===== src/rtl/opsum_wb_packer.sv =====
// Drains 16-bit partial sums from opsum_fifo, packs them in pairs into 32-bit
// words and writes them to the GLB opsum region through a ready-gated port.
module opsum_wb_packer #(
   parameter int ADDR_W = 32,
   parameter int LEN_W  = 16
) (
   input  logic              clk,
   input  logic              rst_n,
   input  logic              start,
   input  logic [ADDR_W-1:0] base_addr,
   input  logic [LEN_W-1:0]  num_elem,
   output logic              busy,
   output logic              done,
   output logic              fifo_pop_en,
   output logic              fifo_pop_mod,
   input  logic [31:0]       fifo_pop_data,
   input  logic              fifo_empty,
   output logic [3:0]        glb_we,
   output logic [ADDR_W-1:0] glb_addr,
   output logic [31:0]       glb_wdata,
   input  logic              glb_ready
);

   typedef enum logic [1:0] {IDLE, FETCH, WRITE, DONE} state_t;

   state_t            state;
   logic [ADDR_W-1:0] wr_addr;
   logic [LEN_W-1:0]  remaining;
   logic [1:0]        pop_cnt;
   logic [1:0]        cap_cnt;
   logic [31:0]       word;
   logic              cap_pending;

   logic [1:0]        cap_next;
   logic [31:0]       word_next;
   logic              cap_last;
   logic [LEN_W-1:0]  rem_after;

   assign fifo_pop_mod = 1'b0;

   // Pop decision uses the live empty flag so a pop is never issued to an empty FIFO.
   assign fifo_pop_en = (state == FETCH) && !fifo_empty && (pop_cnt < 2'd2) &&
                        ({{(LEN_W-2){1'b0}}, pop_cnt} < remaining);

   always_comb begin
      cap_next  = cap_cnt + 2'd1;
      word_next = word;
      if (cap_cnt == 2'd0)
         word_next[15:0] = fifo_pop_data[15:0];
      else
         word_next[31:16] = fifo_pop_data[15:0];
      cap_last  = (cap_next == 2'd2) || ({{(LEN_W-2){1'b0}}, cap_next} == remaining);
      rem_after = remaining - {{(LEN_W-2){1'b0}}, cap_cnt};
   end

   always_ff @(posedge clk or negedge rst_n) begin
      if (!rst_n) begin
         state       <= IDLE;
         wr_addr     <= '0;
         remaining   <= '0;
         pop_cnt     <= '0;
         cap_cnt     <= '0;
         word        <= '0;
         cap_pending <= 1'b0;
         busy        <= 1'b0;
         done        <= 1'b0;
         glb_we      <= '0;
         glb_addr    <= '0;
         glb_wdata   <= '0;
      end else begin
         done <= 1'b0;
         case (state)
            IDLE: begin
               if (start) begin
                  wr_addr     <= base_addr;
                  remaining   <= num_elem;
                  pop_cnt     <= '0;
                  cap_cnt     <= '0;
                  word        <= '0;
                  cap_pending <= 1'b0;
                  if (num_elem == '0) begin
                     state <= DONE;
                     done  <= 1'b1;
                  end else begin
                     state <= FETCH;
                     busy  <= 1'b1;
                  end
               end
            end
            FETCH: begin
               cap_pending <= fifo_pop_en;
               if (fifo_pop_en)
                  pop_cnt <= pop_cnt + 2'd1;
               // Data arrives one cycle after its pop; the final capture launches the write.
               if (cap_pending) begin
                  word    <= word_next;
                  cap_cnt <= cap_next;
                  if (cap_last) begin
                     state     <= WRITE;
                     glb_addr  <= wr_addr;
                     glb_wdata <= word_next;
                     glb_we    <= (cap_next == 2'd2) ? 4'b1111 : 4'b0011;
                  end
               end
            end
            WRITE: begin
               if (glb_ready) begin
                  glb_we      <= '0;
                  wr_addr     <= wr_addr + ADDR_W'(4);
                  remaining   <= rem_after;
                  pop_cnt     <= '0;
                  cap_cnt     <= '0;
                  word        <= '0;
                  cap_pending <= 1'b0;
                  if (rem_after == '0) begin
                     state <= DONE;
                     done  <= 1'b1;
                     busy  <= 1'b0;
                  end else begin
                     state <= FETCH;
                  end
               end
            end
            DONE: begin
               state <= IDLE;
            end
            default: state <= IDLE;
         endcase
      end
   end

endmodule

===== config.mk =====
export PLATFORM = asap7
export DESIGN_NAME = opsum_wb_packer
export DESIGN_NICKNAME = d
export VERILOG_FILES = /design/src/rtl/opsum_wb_packer.sv
export SDC_FILE = /design/constraint.sdc
export NUM_CORES = 1
export LEC_CHECK = 0
export ABC_AREA = 1
export BUFFER_PORTS_ARGS = -buffer_cell BUFx2_ASAP7_75t_R
export CAP_MARGIN = 20
export CORE_UTILIZATION = 53
export CORNER = BC
export DETAILED_ROUTE_END_ITERATION = 6
export PLACE_DENSITY_LB_ADDON = 0.2
export SYNTH_ARGS = -nofsm -noshare
export SYNTH_HDL_FRONTEND = slang
export SYNTH_SLANG_ARGS = --single-unit

===== constraint.sdc =====
# times in ps, capacitances in fF
create_clock -name clk -period 237 [get_ports clk]
set_input_delay 11.85 -clock clk [delete_from_list [all_inputs] [get_ports clk]]
set_output_delay 11.85 -clock clk [all_outputs]
set_load 2 [all_outputs]

== Word-level counts from Yosys, hierarchy flattened ==
Index checks and enable logic that the tools add are counted.
Word-level totals
  bits of input ports: 85
  word-level logic and storage cells: 93
  output and inout bits: 72
  register bits after elaboration: 157
Operators by class
  $lt $le $gt $ge: 2
  add/subtract/negate cells: 4
  reduce and logical (&&, ||, !) cells: 20
  equal/unequal tests: 12
  multiplexer cells: 43
Operator list (number)
  32-bit two-way mux: 5
  32-bit case mux with 3 select lines: 1
  16-bit two-way mux: 4
  32-bit case mux with 2 select lines: 1
  32-bit by 3-bit adder with 32-bit output, second input constant: 1
  16-bit zero test: 2
  16-bit case mux with 2 select lines: 1
  2-bit two-way mux: 10
  2-bit by 16-bit equality test with 1-bit output: 1
  2-bit by 16-bit less-than comparator with 1-bit output: 1
  4-bit two-way mux: 4
  4-bit AND reduction: 4
  16-bit by 2-bit subtractor with 16-bit output: 1
  2-bit != test, second input constant: 7
  2-bit case mux with 3 select lines: 2
  1-bit two-way mux: 10
  3-bit AND reduction: 3
  2-bit case mux with 4 select lines: 1
  4-bit case mux with 2 select lines: 1
  2-bit equality test, second input constant: 3
  5-bit AND reduction: 1
  2-bit by 1-bit adder with 2-bit output, second input constant: 2
  2-bit zero test: 2
  1-bit case mux with 2 select lines: 2
  8 further kinds: 11

== Longest topological paths before layout ==
  depth after elaboration: 6
  gate-level depth with buffers: 13
  gate-level depth less buffers: 12

== Worst setup path after synthesis ==
OpenSTA, ideal clock, no wires.
  kind: reg-to-reg
  start point: reg remaining[0]
  end point: reg remaining[15]
  library setup time: 14.7 ps
  data required time: 222.3 ps
  cell stages (with the launch flop): 13
  path slack: -9.2 ps
  clock period less this slack: 246.2 ps
  data arrival time: 231.4 ps
  path through: DFFASRHQNx1 -> INVx1 -> NOR2x1 -> FAx1 -> BUFx2 -> NOR3x1 -> INVx1 -> NOR2x1 -> NAND2x1 -> XOR2x2 -> INVx1 -> AO21x1 -> OA21x2
On the way
  longest elaborated chain between the ends: 3
Ends and longest elaborated chain
  start: declaration: RTL line 28  | logic [LEN_W-1:0] remaining;
  start signal: assignment: RTL line 76  | remaining <= num_elem;
  start signal: assignment: RTL line 110  | remaining <= rem_after;
  16-bit by 2-bit subtractor with 16-bit output: RTL line 53  | rem_after = remaining - {{(LEN_W-2){1'b0}}, cap_cnt};
  16-bit two-way mux: RTL line 107  | if (glb_ready) begin
  16-bit case mux with 2 select lines: RTL line 72  | case (state)
Every way passes these cells. The select of a mux whose other input is x is not followed.
A chain may end at the register's enable or synchronous reset.

== Final worst setup path ==
  start point: reg remaining[0]
  end point: reg done
On the way
  longest elaborated chain between the ends: 5
Ends and longest elaborated chain
  16-bit by 2-bit subtractor with 16-bit output: RTL line 53
  16-bit zero test: RTL line 115  | if (rem_after == '0) begin
  1-bit two-way mux: RTL line 115
  1-bit two-way mux: RTL line 107
  1-bit case mux with 2 select lines: RTL line 72
  end signal: assignment: RTL line 71  | done <= 1'b0;
  end signal: assignment: RTL line 83  | done <= 1'b1;
  end signal: assignment: RTL line 117  | done <= 1'b1;
  end: declaration: RTL line 13  | output logic done,
Every way passes these cells.

==> results.txt <==
The worst setup slack after layout was -7.890 ps; the via count of the first global-routing pass was 9830. Synthesis inferred 155 register bits. The clock period minus final worst setup slack works out to 244.9 ps.

The tools report the data required time at the worst endpoint as 292 ps. The static leakage was 110.6 nW. After routing the design area is 179.7 um^2. The congestion estimate from routability-driven global placement came to 0.5516. Summing every instance area after synthesis gives 135.0 um^2. The area fraction of the dominant cell type after synthesis was 43.52%.

For this design the total switching power over the nets is 0.5398 mW. The flow ran to the end, but the final reports show violations. The tools report the iteration count of the initial detailed-routing pass as 4. TritonCTS built the clock tree. The placed instances occupy a cell area of 157.8 um^2. In the synthesized netlist the async set-or-reset flop fraction comes to 100.0%. The layout-stage area growth over the synthesis result is 33.08%, and the count of unique library cells instantiated by Yosys is 35. The run gives 249.5 um^2 as the area of the core. For this run, the post-layout net count is 1575. The critical path in this run is classified as reg2reg. Die boundary height: 17.96 um. Per report_power, the sequential group accounts for 38.3% of the total. The run gives 73 as the largest net degree at the start of global routing. The number of inserted filler cells in the final layout was 1262; the power per unit of standard cell area was 10350 nW/um^2. The run gives 0 as the final count of hold timing violations.

The initial utilization of the core area, before any placement, comes to 54.13%. In the synthesized netlist the dominant register cell turns out to be DFFASRHQNx1_ASAP7_75t_R. Along the worst path, the maximum fanout reaches 6. Worst slew slack as a fraction of its limit: 30.06%.

The biggest area contributor in the post-synthesis netlist is DFFASRHQNx1_ASAP7_75t_R. Setup repair after global routing could not meet its margin everywhere. The number of standard-cell rows in the floorplan is 58, and the first-pass GRT wire length is 4694 um. The number of buffers inserted during clock tree synthesis was 17; the residual DRC count was 0. 157 I/O pins were placed. The run gives -1.320 ps as the pre-CTS worst setup slack. The count of buffers added on input and output ports is 139. Derived from the worst setup path, the maximum achievable clock frequency is 4.083 GHz.

The combinational power share is 9.3%. The tools report the number of maximum-capacitance constraint violations as 0. The worst setup path is launched from a flip-flop. The final worst-path cycle share is 103.3%. Counting instances, the worst hold path has a depth of 5. The detailed-route via count was 10404; the final core area utilization was 72.03%.

The master cell of the clock root buffer was BUFx4_ASAP7_75t_R. Total of warnings raised by yosys: 1. The arrival time of the worst setup path came out at 300 ps. Summed over all nets, wire length on M4 after detailed routing comes to 317 um. In this run the horizontal extent of the chip is 17.96 um.

Across the VDD grid, the largest voltage drop is 0.005197 V. The commonest cells after synthesis are INVx1_ASAP7_75t_R (156), DFFASRHQNx1_ASAP7_75t_R (155), OAI21x1_ASAP7_75t_R (107). The worst reg2reg path depth works out to 13. The HPWL after detailed placement is 2043 um. The floorplan step defined a die boundary enclosing 322.6 um^2. Setup violations remaining at the end of the flow were counted as 5. For the final database, setup skew stands at 5.029 ps. Once detail routing completed, the nets flagged for antenna violations numbered 0. The detailed router finished its first iteration with 219 violations. The most common cell in the synthesized netlist was INVx1_ASAP7_75t_R. The M2 wire length is 1004 um, and the clock-pin slew on the worst setup and hold paths is 14 ps. The max-slew violation count is 0. For the number of antenna diodes, the log shows 0.

The internal portion of the total power is 1.321 mW. The source-to-sink clock delay at the later pin of the worst-skew pair is 64 ps. The checks that failed: setup timing. The CTS sink count is 155, and the maximum level of the CTS H-tree is 4.

The average instance in the mapped netlist occupies 0.1423 um^2. In the post-synthesis netlist, the biggest area contributors are DFFASRHQNx1_ASAP7_75t_R (44%), OAI21x1_ASAP7_75t_R (9.2%), AO21x1_ASAP7_75t_R (5.8%), NAND2x2_ASAP7_75t_R (5.4%), NOR2x1_ASAP7_75t_R (5.3%). At the pin with the least slew margin, the transition time is 223.8 ps.

The min-delay analysis places its worst path in the category in2reg. The run gives 52.4% as the relative contribution of the clock network to total power. The share of post-route cells with drive strength above 1 was 38.48%; the maximum root-to-sink buffer count was 2.

The share of the Yosys chip area taken by registers is 43.52%. In the global route stage, overall resource usage came out at 11.02%. After global routing the overflow that remains totals 0. The routed via count divided by cell count came out at 6.430. The overall routed net length is 2934 um. For the overall power consumption, the log shows 1.860 mW. The run gives 949 as the synthesized instance count.

Net switching is 29.01% of the power. The routed design uses 1541 um of M3 wire. The capturing element type of the critical path was a flip-flop.

The average wire per cell in the routed design was 1.813 um.
timing repair:
action	CTS	global route
pin swaps	2	11
gates resized for setup	1	13
hold buffers	190	7
hold endpoints to repair	275	7
gates cloned	0	2
endpoints found under the setup margin	4	61
setup buffers	0	10
path summary, 6_finish.rpt:
check / to / slack, ps / from
setup / recovery: done$_DFF_PN0_ / -8 / remaining[0]$_DFFE_PN0P_
setup reg to reg: done$_DFF_PN0_ / -8 / remaining[0]$_DFFE_PN0P_
max in group asynchronous: glb_wdata[15]$_DFFE_PN0P_ / 158 / rst_n
min in group asynchronous: glb_addr[14]$_DFFE_PN0P_ / 12 / rst_n
hold / removal: wr_addr[6]$_DFFE_PN0P_ / 2 / base_addr[6]
hold reg to reg: word[29]$_DFFE_PN0P_ / 37 / word[29]$_DFFE_PN0P_
power groups by stage:
stage	Combinational, mW	Clock, mW	Sequential [mW]
4_1_cts	0.169	0.976	0.713
3_5_place_dp	0.112	0	0.730
3_3_place_gp	0.112	0	0.730
5_1_grt	0.182	1.01	0.712
6_report	0.173	0.975	0.713
2_1_floorplan	0.0552	0	0.729
final cells by class:
| cell class | instances | area (um^2) | share of cell area, % |
|---|---|---|---|
| inverter | 156 | 6.853 | 3.813 |
| tie | 156 | 6.823 | 3.797 |
| multi-input combinational | 579 | 64.36 | 35.81 |
| clock buffer | 21 | 4.184 | 2.329 |
| tap | 116 | 3.383 | 1.882 |
| timing repair buffer | 424 | 33.53 | 18.66 |
| sequential | 155 | 58.76 | 32.70 |
| clock inverter | 11 | 1.808 | 1.006 |
per-stage QoR:
stage                     setup TNS (ps)  cells  hold WS (ps)
after floorplan                  -0.7378   1103        -5.054
after global placement           -0.6097   1381         28.14
after detailed placement          -1.320   1381         28.27
after CTS                         -13.74   1603        0.1658
after global routing              -80.42   1618        0.1241
final                             -25.43   1618         1.662
sequential cells by signal, summed over array words and instances (netlist names):
register / count
glb_addr: 32
glb_wdata: 32
word: 32
wr_addr: 32
remaining: 16
cap_cnt: 2
glb_we: 2
pop_cnt: 2
state: 2
busy: 1
cap_pending: 1
done: 1
logic make-up after synthesis:
kind of cell | count (synthesis) | synth area share [%]
buffers and inverters | 214 | 9.491
adder cells (fa/ha/maj) | 1 | 0.1512
AND/OR/NAND/NOR | 262 | 20.17
XOR/XNOR | 19 | 2.268
other | 2 | 0.06479
flip-flops | 155 | 43.52
AO/OA/AOI/OAI | 296 | 24.34
routing by layer:
layer	global-route usage [%]	part of all wire, %	vias up
M1	-	-	3978
M2	25.18	34	5683
M3	23.56	53	648
M4	2.790	11	95
M5	2.244	2.4	0
M6	0	0	0
M7	0	0	-
critical path, cell delays in order, from the launching register on:
cell	delay [ps]
DFFASRHQNx1_ASAP7_75t_R	43
INVx1_ASAP7_75t_R	13
NOR2x1_ASAP7_75t_R	14
FAx1_ASAP7_75t_R	23
BUFx6f_ASAP7_75t_R	21
XNOR2x2_ASAP7_75t_R	27
NAND2x1_ASAP7_75t_R	11
NOR2x1_ASAP7_75t_R	13
NAND2x1_ASAP7_75t_R	12
NOR2x1_ASAP7_75t_R	9
NAND2x1_ASAP7_75t_R	12
NOR3x1_ASAP7_75t_R	11
NAND3x1_ASAP7_75t_R	17
OAI21x1_ASAP7_75t_R	9
layout by cell type, fill, tap and decap left out, types with 33 or more instances in the layout:
cell and instances:
DFFASRHQNx1_ASAP7_75t_R 155, TIEHIx1_ASAP7_75t_R 155, NAND2x1_ASAP7_75t_R 60, BUFx3_ASAP7_75t_R 72, NAND2x2_ASAP7_75t_R 56, AO21x1_ASAP7_75t_R 90, INVx1_ASAP7_75t_R 154, OAI21x1_ASAP7_75t_R 107
NOR2x1_ASAP7_75t_R 79, BUFx2_ASAP7_75t_R 331, OAI22x1_ASAP7_75t_R 33
(Power assumes the default switching activity.)
